$ cat config.mk
export PLATFORM = asap7
export DESIGN_NAME = logic_gates_sweeper
export DESIGN_NICKNAME = d
export VERILOG_FILES = /design/src/rtl/logic_gates_pkg.sv /design/src/rtl/logic_gates_sweeper.sv
export SDC_FILE = /design/constraint.sdc
export NUM_CORES = 1
export LEC_CHECK = 0
export BUFFER_PORTS_ARGS = -buffer_cell BUFx2_ASAP7_75t_R
export CORE_UTILIZATION = 40
export CORNER = TC
export CTS_BUF_LIST = BUFx4_ASAP7_75t_R BUFx8_ASAP7_75t_R BUFx16f_ASAP7_75t_R
export DETAILED_ROUTE_END_ITERATION = 12
export HOLD_SLACK_MARGIN = 12.0
export SLEW_MARGIN = 20
export SYNTH_ARGS = -nofsm -noshare
export SYNTH_HDL_FRONTEND = slang
export SYNTH_SLANG_ARGS = --single-unit
$ cat constraint.sdc
# times in ps, capacitances in fF
create_clock -name clk -period 681 [get_ports clk]
set_input_delay 34.05 -clock clk [delete_from_list [all_inputs] [get_ports clk]]
set_output_delay 34.05 -clock clk [all_outputs]
set_load 3 [all_outputs]
$ cat src/rtl/logic_gates_pkg.sv
// Shared definitions for the LogicGates unit, its sweeper and benches:
// gate-type codes, sweep sizes and the reference gate function.
package logic_gates_pkg;

  localparam int unsigned NUM_GATES   = 7;
  localparam int unsigned NUM_VECTORS = 28;
  localparam int unsigned IDX_W       = 5;
  localparam int unsigned SETTLE_W    = 4;

  localparam logic [IDX_W-1:0] NO_FAIL = 5'h1F;

  typedef enum logic [2:0] {
    GATE_AND  = 3'd0,
    GATE_OR   = 3'd1,
    GATE_NOT  = 3'd2,
    GATE_NAND = 3'd3,
    GATE_NOR  = 3'd4,
    GATE_XOR  = 3'd5,
    GATE_XNOR = 3'd6,
    GATE_RSVD = 3'd7
  } gate_type_e;

  // Expected LogicGates.O; NOT ignores b, the unused code reads as 0.
  function automatic logic gate_ref(input logic a, input logic b, input gate_type_e gateType);
    logic o;
    o = 1'b0;
    case (gateType)
      GATE_AND:  o = a & b;
      GATE_OR:   o = a | b;
      GATE_NOT:  o = ~a;
      GATE_NAND: o = ~(a & b);
      GATE_NOR:  o = ~(a | b);
      GATE_XOR:  o = a ^ b;
      GATE_XNOR: o = ~(a ^ b);
      default:   o = 1'b0;
    endcase
    return o;
  endfunction

endpackage

$ cat src/rtl/logic_gates_sweeper.sv
// Exhaustive self-checking sweeper for LogicGates: drives all 28 vectors,
// scores gate_o against the package reference and pulses done with the verdict.
module logic_gates_sweeper
  import logic_gates_pkg::*;
#(
  parameter int unsigned SETTLE_CYCLES = 1
) (
  input  logic        clk,
  input  logic        rst,
  input  logic        start,
  output logic        busy,
  output logic        done,
  output logic        pass,
  output logic [4:0]  err_count,
  output logic [4:0]  first_fail,
  output logic [27:0] result,
  output logic        gate_a,
  output logic        gate_b,
  output logic [2:0]  gate_type,
  input  logic        gate_o
);

  typedef enum logic [2:0] {
    IDLE   = 3'd0,
    DRIVE  = 3'd1,
    SETTLE = 3'd2,
    SAMPLE = 3'd3,
    FINISH = 3'd4
  } state_e;

  localparam logic [IDX_W-1:0]    LAST_IDX   = IDX_W'(NUM_VECTORS - 1);
  localparam logic [SETTLE_W-1:0] SETTLE_END = SETTLE_W'(SETTLE_CYCLES - 2);

  state_e              state;
  logic [IDX_W-1:0]    idx;
  logic [SETTLE_W-1:0] settleCnt;
  logic                expected;

  assign expected = gate_ref(gate_a, gate_b, gate_type_e'(gate_type));

  always_ff @(posedge clk) begin
    if (rst) begin
      state      <= IDLE;
      idx        <= '0;
      settleCnt  <= '0;
      busy       <= 1'b0;
      done       <= 1'b0;
      pass       <= 1'b0;
      err_count  <= '0;
      first_fail <= NO_FAIL;
      result     <= '0;
      gate_a     <= 1'b0;
      gate_b     <= 1'b0;
      gate_type  <= 3'd0;
    end else begin
      done <= 1'b0;
      case (state)
        IDLE: begin
          if (start) begin
            result     <= '0;
            err_count  <= '0;
            first_fail <= NO_FAIL;
            pass       <= 1'b0;
            idx        <= '0;
            state      <= DRIVE;
          end
        end
        DRIVE: begin
          gate_type <= idx[4:2];
          gate_a    <= idx[1];
          gate_b    <= idx[0];
          busy      <= 1'b1;
          settleCnt <= '0;
          state     <= (SETTLE_CYCLES > 1) ? SETTLE : SAMPLE;
        end
        // Extra hold cycles so gate_o gets SETTLE_CYCLES full cycles.
        SETTLE: begin
          if (settleCnt == SETTLE_END) begin
            state <= SAMPLE;
          end else begin
            settleCnt <= settleCnt + SETTLE_W'(1);
          end
        end
        SAMPLE: begin
          result[idx] <= gate_o;
          if (gate_o != expected) begin
            err_count <= err_count + 5'd1;
            if (first_fail == NO_FAIL) begin
              first_fail <= idx;
            end
          end
          if (idx == LAST_IDX) begin
            busy  <= 1'b0;
            state <= FINISH;
          end else begin
            idx   <= idx + IDX_W'(1);
            state <= DRIVE;
          end
        end
        FINISH: begin
          done  <= 1'b1;
          pass  <= (err_count == 5'd0);
          state <= IDLE;
        end
        default: state <= IDLE;
      endcase
    end
  end

endmodule

==> results of run 1 <==
==> flip-flops by register name, summed over array words and instances (netlist names) <==
register    cells
settleCnt       4
gate_b          1
done            1
pass            1
state           3
idx             5
result         28
gate_type       3
gate_a          1
busy            1
first_fail      5
err_count       5
==> power groups by stage <==
stage	clock, mW	combinational, mW	sequential (mW)
floorplan	0	0.0449	0.117
global placement	0	0.0472	0.119
detailed placement	0	0.0474	0.120
CTS	0.0908	0.0477	0.115
global route	0.0942	0.0501	0.116
finish	0.0897	0.0473	0.115
==> final timing paths <==
| check | from | end | slack (ps) | cells after the start |
|---|---|---|---|---|
| max | state[0] | err_count[2] | 279 | 3 |
| min | start | state[0] | 16 | 3 |
| max reg2reg | state[0] | err_count[2] | 279 | 3 |
| min reg2reg | first_fail[1] | first_fail[1] | 56 | 1 |
==> synth_stat cells (all sizes together) <==
library cell  count  area (sq um)
OA33              1         0.146
AOI22             1         0.146
OR3              11         0.962
NOR3              1         0.160
NAND2            30          2.62
OR5               2         0.233
XNOR2             3         0.481
AND2             11         0.962
AND3             37          3.25
AND4              4         0.408
AOI211           17          2.97
INV              61          2.73
NOR2              8         0.758
AO21              9         0.802
OA21             24          2.45
DFFHQN           58          16.9
AO221             1         0.146
AO32             14          1.63
OA211             8         0.933
OAI21             4         0.467
BUF              29          2.23
AND5              1         0.117
OR2               4         0.350
AOI21             3         0.350
XOR2              1         0.160
OR4               6         0.612
==> layer usage <==
metal	track usage	vias to the layer above	part of all wire
M7	0	-	0
M6	0	0	0
M5	0.0174	0	0.026
M4	0.0266	30	0.076
M3	0.125	119	0.47
M2	0.149	1613	0.42
M1	-	1243	-
==> layout make-up <==
cell class                 count  area, sq um  share of cell area
sequential                    58         16.9               0.348
timing repair buffer          50         3.65              0.0749
clock inverter                 3        0.175             0.00360
multi-input combinational    201         21.1               0.434
clock buffer                  13         1.84              0.0378
tap                           76         2.22              0.0456
inverter                      61         2.73              0.0561
==> worst max-delay path, cell delays in order, from the launching register on <==
cell and delay (ps):
DFFHQNx1 81, AND4x1 121, NOR2x1 111, OA211x2 80
==> timing repair <==
action	CTS	global route
resized for setup	0	0
endpoints found under the hold margin	4	0
hold buffers	1	0
==> through the flow <==
stage	area (sq um)	hold slack (ps)	power, mW	cells
6_report	48.6	15.8	0.252	462
5_1_grt	48.6	14.9	0.260	462
4_1_cts	48.6	14.8	0.254	462
3_5_place_dp	46.6	56.6	0.167	445
3_3_place_gp	46.6	56.2	0.167	445
2_1_floorplan	43.0	49.5	0.162	349
==> cells by family after synthesis <==
logic type | after synthesis
flip-flops | 58
XOR/XNOR | 4
buffers and inverters | 90
AO/OA/AOI/OAI | 82
AND/OR/NAND/NOR | 115
==> results.md, run 1 <==
- Status: complete, no violations
- Vias in the first global route: 2777
- Starting DRT DRC Count: 66
- Starting Density: 0.406
- Adder-cell share of the synthesized area: 0
- Setup_tns: 0 ps
- # DRC: 0
- Min-delay worst type: input port to flop
- Clock share of power: 0.355
- Final worst slack: 279 ps
- Final core occ: 0.460
- Sw Share: 0.287
- Clk sinks: 58
- Sequential power share: 0.457
- Worst-path maximum fanout: 22
- Nets@finish: 385
- Total grt overflow: 0
- Clock-pin transition on the worst setup and hold timing paths: 20 ps
- Die X-Extent: 12.4 um
- Total power per unit cell area: 5190 nW/um^2
- GRT Overall Usage: 0.0650
- Port bufs: 49
- Largest family of logic cells by synthesized area: simple AND/OR/NAND/NOR gates
- Seq/Total Area, Yosys: 0.393
- FILL cells: 559
- DRT antenna net count: 0
- Layout area overhead: 13.1%
- Die Span Y: 12.4 um
- Fin crit share: 0.591
- Wl on M2: 342 um
- Placer Congestion: 0.549
- ANT cells: 0
- Total number of vias: 3005
- Netlist cell types: 33
- Peak Freq: 2490 MHz
- Die ar.: 153 sq um
- Largest net degree at the start of global routing: 31
- Cell count after synthesis: 349
- Final Setup Violations: 0
- Compound-Gate Fraction of Synth Area: 0.234
- Logic pwr share: 0.187
- Std cell rows: 38
- Most common cell after layout, fill and taps aside: INVx1
- Total net switching power: 0.0724 mW
- Post CTS Setup Buffer Count: 0
- CTS tree: built
- Core region area: 106 sq um
- Number of vias per cell: 6.50
- Synthesized flop and latch total: 58
- Min Tclk post-route: 402 ps
- Maximum vdd ir drop: 0.00144 V
- M3 wire length: 380 um
- I/O pins: 50
- Simple-Gate Fraction of Synth Area: 0.243
- Clock root buffer master: BUFx4
- Layout cell share with drive strength beyond 1: 0.319
- Setup Crit Path Kind: flop to flop
- Drt wl/cell: 1.74 um
- First-pass GRT wire length: 1290 um
- Worst-Margin Slew: 200 ps
- Worst Setup End Kind: flop
- M4 wire len: 61 um
- Netlist Area Pre-Place: 43.0 sq um
- Xor and xnor area share after synthesis: 0.0149
- Max Cap Violations: 0
- Slew Viols, Final: 0
- Skew-Pair Late Insertion Delay: 61 ps
- Cell internal pwr: 0.180 mW
- Total CTS buffers: 9
- Commonest non-fill, non-tap cells in the layout: 59 x INVx1, 58 x DFFHQNx1, 50 x BUFx2
- Yosys warnings: 1
- CP arrival: 456 ps
- Htree depth: 3
- Router iterations before antenna repair: 3
- Syn nets: 353
- Worst Clk Skew: 4.03 ps
- Slew margin rel.: 0.376
- Startpoint types: flop
- Final Hold Viols: 0
- Required @ worst endpoint: 735 ps
- Avg Synthesized Cell Area: 0.123 sq um
- Leakage: 44.1 nW
- Post-Place Worst Slack: 279 ps
- Post-Route WL: 805 um
- RSZ-0062 raised after global routing: false
- Max clock buf depth: 2
- DP HPWL: 571 um
(Power assumes the default switching activity.)
==> run 2: changes to the inputs <==
==> constraint.sdc (replaced) <==
# times in ps, capacitances in fF
create_clock -name clk -period 360 [get_ports clk]
set_input_delay 18 -clock clk [delete_from_list [all_inputs] [get_ports clk]]
set_output_delay 18 -clock clk [all_outputs]
set_load 3 [all_outputs]
==> run 2 against run 1 <==
Cell count up 1.9%. Combinational power up 100%. Core utilization up 0.36 points. Sequential share of layout area down 0.27 points. Fmax up 31%. Worst setup slack worse by 230 ps. Die area unchanged. Largest cell class unchanged.
==> results.md, run 2 (synthesis gave the netlist of run 1 again) <==
- CP arrival: 364 ps
- Max clock buf depth: 2
- DP Area: 47.2 sq um
- First-pass GRT wire length: 1340 um
- Largest net degree at the start of global routing: 23
- Largest register FFs: 28
- Post-Place Worst Slack: 50.3 ps
- Total power per unit cell area: 9220 nW/um^2
- RSZ-0062 raised after global routing: false
- Number of vias per cell: 6.41
- Final worst slack: 52.6 ps
- Post-Route WL: 817 um
- Cell internal pwr: 0.313 mW
- Setup_tns: 0 ps
- Worst Setup End Kind: flop
- Crit Reg-Reg Startpoint: gate_type[1]
- Critical path cell sequence: INVx4 -> OR3x1 -> OA211x2 -> AO21x1 -> AO21x2 -> NOR2x2 -> XNOR2x2 -> AND2x2
- Total grt overflow: 0
- Total number of vias: 3021
- Min-delay src: start
- Leakage: 44.5 nW
- Port bufs: 49
- # DRC: 0
- WHS: 16.5 ps
- Hold EP: state[0]
- Crit path buffers/inverters: 1
- Cell area after layout: 49.0 sq um
- Post-cts resize count: 0
- Crit path max-delay cell type: DFFHQNx1
- Router iterations before antenna repair: 4
- Peak Freq: 3250 MHz
- Flop-to-flop setup slack: 53 ps
- Clk sinks: 58
- Drt wl/cell: 1.73 um
- Skew-Pair Late Insertion Delay: 62 ps
- Reg2reg path depth: 8
- Slew margin rel.: 0.596
- Layout area overhead: 14.0%
- Maximum vdd ir drop: 0.00241 V
- Sw Share: 0.307
- Total net switching power: 0.139 mW
- Vias in the first global route: 2812
- Total CTS buffers: 9
- Starting DRT DRC Count: 58
- Die X-Extent: 12.4 um
- Worst-path maximum fanout: 14
- Crit Reg-Reg Endpoint: err_count[0]
- Htree depth: 3
- Final Hold Viols: 0
- Biggest register: result
- Min Tclk post-route: 307 ps
- Layout cell share with drive strength beyond 1: 0.334
- I/O pins: 50
- Clock root buffer master: BUFx4
- Worst-Margin Slew: 129 ps
- Final Setup Violations: 0
- Required @ worst endpoint: 417 ps
- Max Cap Violations: 0
- Worst Clk Skew: 4.48 ps
- Core region area: 106 sq um
- Placer Congestion: 0.561
- Commonest non-fill, non-tap cells in the layout: 59 x INVx1, 58 x DFFHQNx1, 53 x BUFx2
- Nets@finish: 395
- ANT cells: 0
- Status: complete, no violations
- Min-delay worst type: input port to flop
- Clock-pin transition on the worst setup and hold timing paths: 19 ps
- GRT Overall Usage: 0.0676
- Fin crit share: 0.854
- Startpoint types: flop
- Hold path depth: 4
- Setup Crit Path Kind: flop to flop
- DRT antenna net count: 0
- Die ar.: 153 sq um
- Slew Viols, Final: 0
- Std cell rows: 38
- Crit path max-delay family: compound AO/OA/AOI/OAI gates
- CTS tree: built
- DP HPWL: 589 um
- Sequential power share: 0.478
- Starting Density: 0.406
- Most common cell after layout, fill and taps aside: INVx1
- Die Span Y: 12.4 um
- Clock share of power: 0.310
- Logic pwr share: 0.212
- Worst path max stage delay: 77 ps
run 2: changes by cell type in the layout (fill, tap and decap cells not counted):
cell / delta
BUFx2: +3
BUFx16f: -1
BUFx4: -1
BUFx3: +7
BUFx8: -1
INVx3: +2
run 2: timing repair:
action,in CTS,in global routing
hold buffers,4,0
endpoints found under the hold margin,8,0
setup buffers,0,0
run 2: final cells by class:
| class | count | area, sq um |
|---|---|---|
| Clock buffer | 10 | 1.24 |
| Multi-Input combinational cell | 201 | 21.1 |
| Timing Repair Buffer | 60 | 4.48 |
| Fill cell | 559 | 56.8 |
| Clock inverter | 5 | 0.321 |
| Inverter | 61 | 2.73 |
| Sequential cell | 58 | 16.9 |
| Tap cell | 76 | 2.22 |
run 2: routing by layer:
metal,share of wire,track usage,wire [um],up-vias
M7,0,0,0,-
M6,0,0,0,0
M5,0.028,0.0191,23,0
M4,0.083,0.0282,68,31
M3,0.49,0.132,398,122
M2,0.40,0.151,327,1606
M1,-,-,-,1262
run 2: through the flow:
stage          utilization  total power [mW]  instances
6_report             0.463             0.452        471
2_1_floorplan            -             0.306        349
3_3_place_gp         0.446             0.319        452
3_5_place_dp         0.446             0.319        452
4_1_cts              0.463             0.455        471
5_1_grt              0.463             0.466        471
run 2: power by group through the flow:
stage	combinational (mW)	clock [mW]	sequential [mW]
finish	0.0960	0.140	0.216
floorplan	0.0849	0	0.222
CTS	0.0968	0.143	0.216
global route	0.101	0.149	0.217
detailed placement	0.0957	0	0.224
global placement	0.0956	0	0.224
run 2: how the worst max path moves through the flow:
stage	from	to	slack, ps	depth (start not counted)
floorplan	gate_type[1]	first_fail[3]	60	9
global placement	gate_type[1]	err_count[0]	52	8
detailed placement	gate_type[1]	err_count[0]	50	8
CTS	gate_type[1]	err_count[0]	52	8
global route	gate_type[1]	err_count[0]	43	8
finish	gate_type[1]	err_count[0]	53	8
run 2: tightest hold or removal path, stage by stage:
cell and delay, ps:
BUFx2 15, BUFx2 20, OA21x2 23, AND4x1 15
==> run 3: changes to the inputs <==
--- a/config.mk
+++ b/config.mk
@@ -11,6 +11,7 @@
 export CTS_BUF_LIST = BUFx4_ASAP7_75t_R BUFx8_ASAP7_75t_R BUFx16f_ASAP7_75t_R
 export DETAILED_ROUTE_END_ITERATION = 12
 export HOLD_SLACK_MARGIN = 12.0
+export RECOVER_POWER = 100
 export SLEW_MARGIN = 20
 export SYNTH_ARGS = -nofsm -noshare
 export SYNTH_HDL_FRONTEND = slang
==> constraint.sdc (replaced) <==
# times in ps, capacitances in fF
create_clock -name clk -period 360 [get_ports clk]
set_input_delay 18 -clock clk [delete_from_list [all_inputs] [get_ports clk]]
set_output_delay 18 -clock clk [all_outputs]
set_load 0.5 [all_outputs]
==> run 3 against run 2 <==
Die area unchanged. Total power down 1.7%. Worst hold slack about the same. Global-route usage unchanged. Non-clock buffer count unchanged. Cell area down 0.15%. Cell count unchanged. Critical path depth down 2. Register-to-register slack worse by 14 ps. Via count about the same. Sequential share of layout area up 0.051 points. Largest power group unchanged. First-iteration DRC count unchanged.
==> results.md, run 3 (synthesis gave the netlist of run 1 again) <==
- # DRC: 0
- Leakage: 44.3 nW
- I/O pins: 50
- Starting Density: 0.406
- Nets@finish: 395
- Std cell rows: 38
- Vias in the first global route: 2812
- Worst setup path start: state[2]
- Total grt overflow: 0
- Finished Layout Cells: 471
- Drt wl/cell: 1.73 um
- Die ar.: 153 sq um
- Placer Congestion: 0.561
- Router iterations before antenna repair: 4
- Biggest register: result
- Total power per unit cell area: 9070 nW/um^2
- Setup_tns: 0 ps
- Skew-Pair Late Insertion Delay: 62 ps
- Die Span Y: 12.4 um
- ANT cells: 0
- Die X-Extent: 12.4 um
- M4 wire len: 68 um
- Worst-path maximum fanout: 14
- GRT Overall Usage: 0.0676
- Max Cap Violations: 0
- Startpoint types: flop
- CP arrival: 371 ps
- Largest register FFs: 28
- Slew Viols, Final: 0
- GR peak layer: M2
- Final Setup Violations: 0
- Final Hold Viols: 0
- Required @ worst endpoint: 409 ps
- Core region area: 106 sq um
- M4 GRT Util: 0.0282
- Total CTS buffers: 9
- Placed Cells incl. Taps: 452
- Worst Setup End Kind: flop
- Port bufs: 49
- RSZ-0062 raised after global routing: false
- Slew margin rel.: 0.596
- Number of vias per cell: 6.41
- Fin crit share: 0.893
- DP HPWL: 589 um
- CTS tree: built
- Setup Crit Path Kind: flop to flop
- Layout area overhead: 13.8%
- Maximum vdd ir drop: 0.00234 V
- First-pass GRT wire length: 1340 um
- Clock-pin transition on the worst setup and hold timing paths: 20 ps
- Htree depth: 3
- Post-Route WL: 817 um
- Min Tclk post-route: 322 ps
- Status: complete, no violations
- Clock root buffer master: BUFx4
- WHS: 16.5 ps
- Commonest non-fill, non-tap cells in the layout: 60 x INVx1, 58 x DFFHQNx1, 56 x BUFx2
- Worst Clk Skew: 4.48 ps
- Largest net degree at the start of global routing: 23
- Most common cell after layout, fill and taps aside: INVx1
- DRT antenna net count: 0
- Min-delay src: start
- GR Layer Usage M2: 0.151
- Layout cell share with drive strength beyond 1: 0.329
- Wl on M2: 328 um
- Starting DRT DRC Count: 58
- Total number of vias: 3020
- Worst-Margin Slew: 129 ps
- Flop-to-flop setup slack: 38 ps
- Max clock buf depth: 2
- M3 wire length: 398 um
- Grt M3 use: 0.132
- Crit Reg-Reg Startpoint: state[2]
- Clk sinks: 58
- Post-cts resize count: 0
- Min-delay worst type: input port to flop
- Peak Freq: 3110 MHz
## run 3: area by class of cell
cell class              count  area [sq um]
clock buffers              10          1.24
clock inverters             5         0.321
multi-input cells         201          21.1
well taps                  76          2.22
repair buffers             60          4.43
flip-flops and latches     58          16.9
inverters                  61          2.71
fillers                   562          56.9
## run 3: worst paths after layout
kind,end,cells after the start
worst max-delay path,err_count[4],6
worst min-delay path,state[0],4
worst min register to register,first_fail[1],1
worst max register to register,err_count[4],6
## run 3: per-stage QoR
| step | total power, mW | setup slack [ps] | util | cell area, sq um |
|---|---|---|---|---|
| after global placement | 0.312 | 52.2 | 0.446 | 47.2 |
| after floorplan | 0.300 | 66.4 | - | 43.0 |
| after CTS | 0.448 | 52.0 | 0.463 | 49.0 |
| after detailed placement | 0.312 | 50.3 | 0.446 | 47.2 |
| after global routing | 0.459 | 26.3 | 0.463 | 48.9 |
| final | 0.444 | 38.3 | 0.463 | 48.9 |
## run 3: where the power goes
part           switching (mW)  internal [mW]
logic                  0.0494         0.0389
clock network          0.0724         0.0677
registers              0.0100          0.206
total                   0.132          0.312
## run 3: worst max-delay path, stage by stage (launching register included)
cell      delay, ps
DFFHQNx1         79
AND3x1           75
AND2x2           37
AO21x1           25
NOR2x2           31
OR4x1            46
NAND2x1          12
## run 3: metal layers
metal	part of all wire	vias to the layer above
M7	0	-
M6	0	0
M1	-	1262
M4	0.083	31
M2	0.40	1605
M3	0.49	122
M5	0.028	0
## run 3: repair_timing
item                      in CTS  in global routing
setup buffers                  0                  0
hold endpoints to repair       8                  0
hold buffers                   4                  0
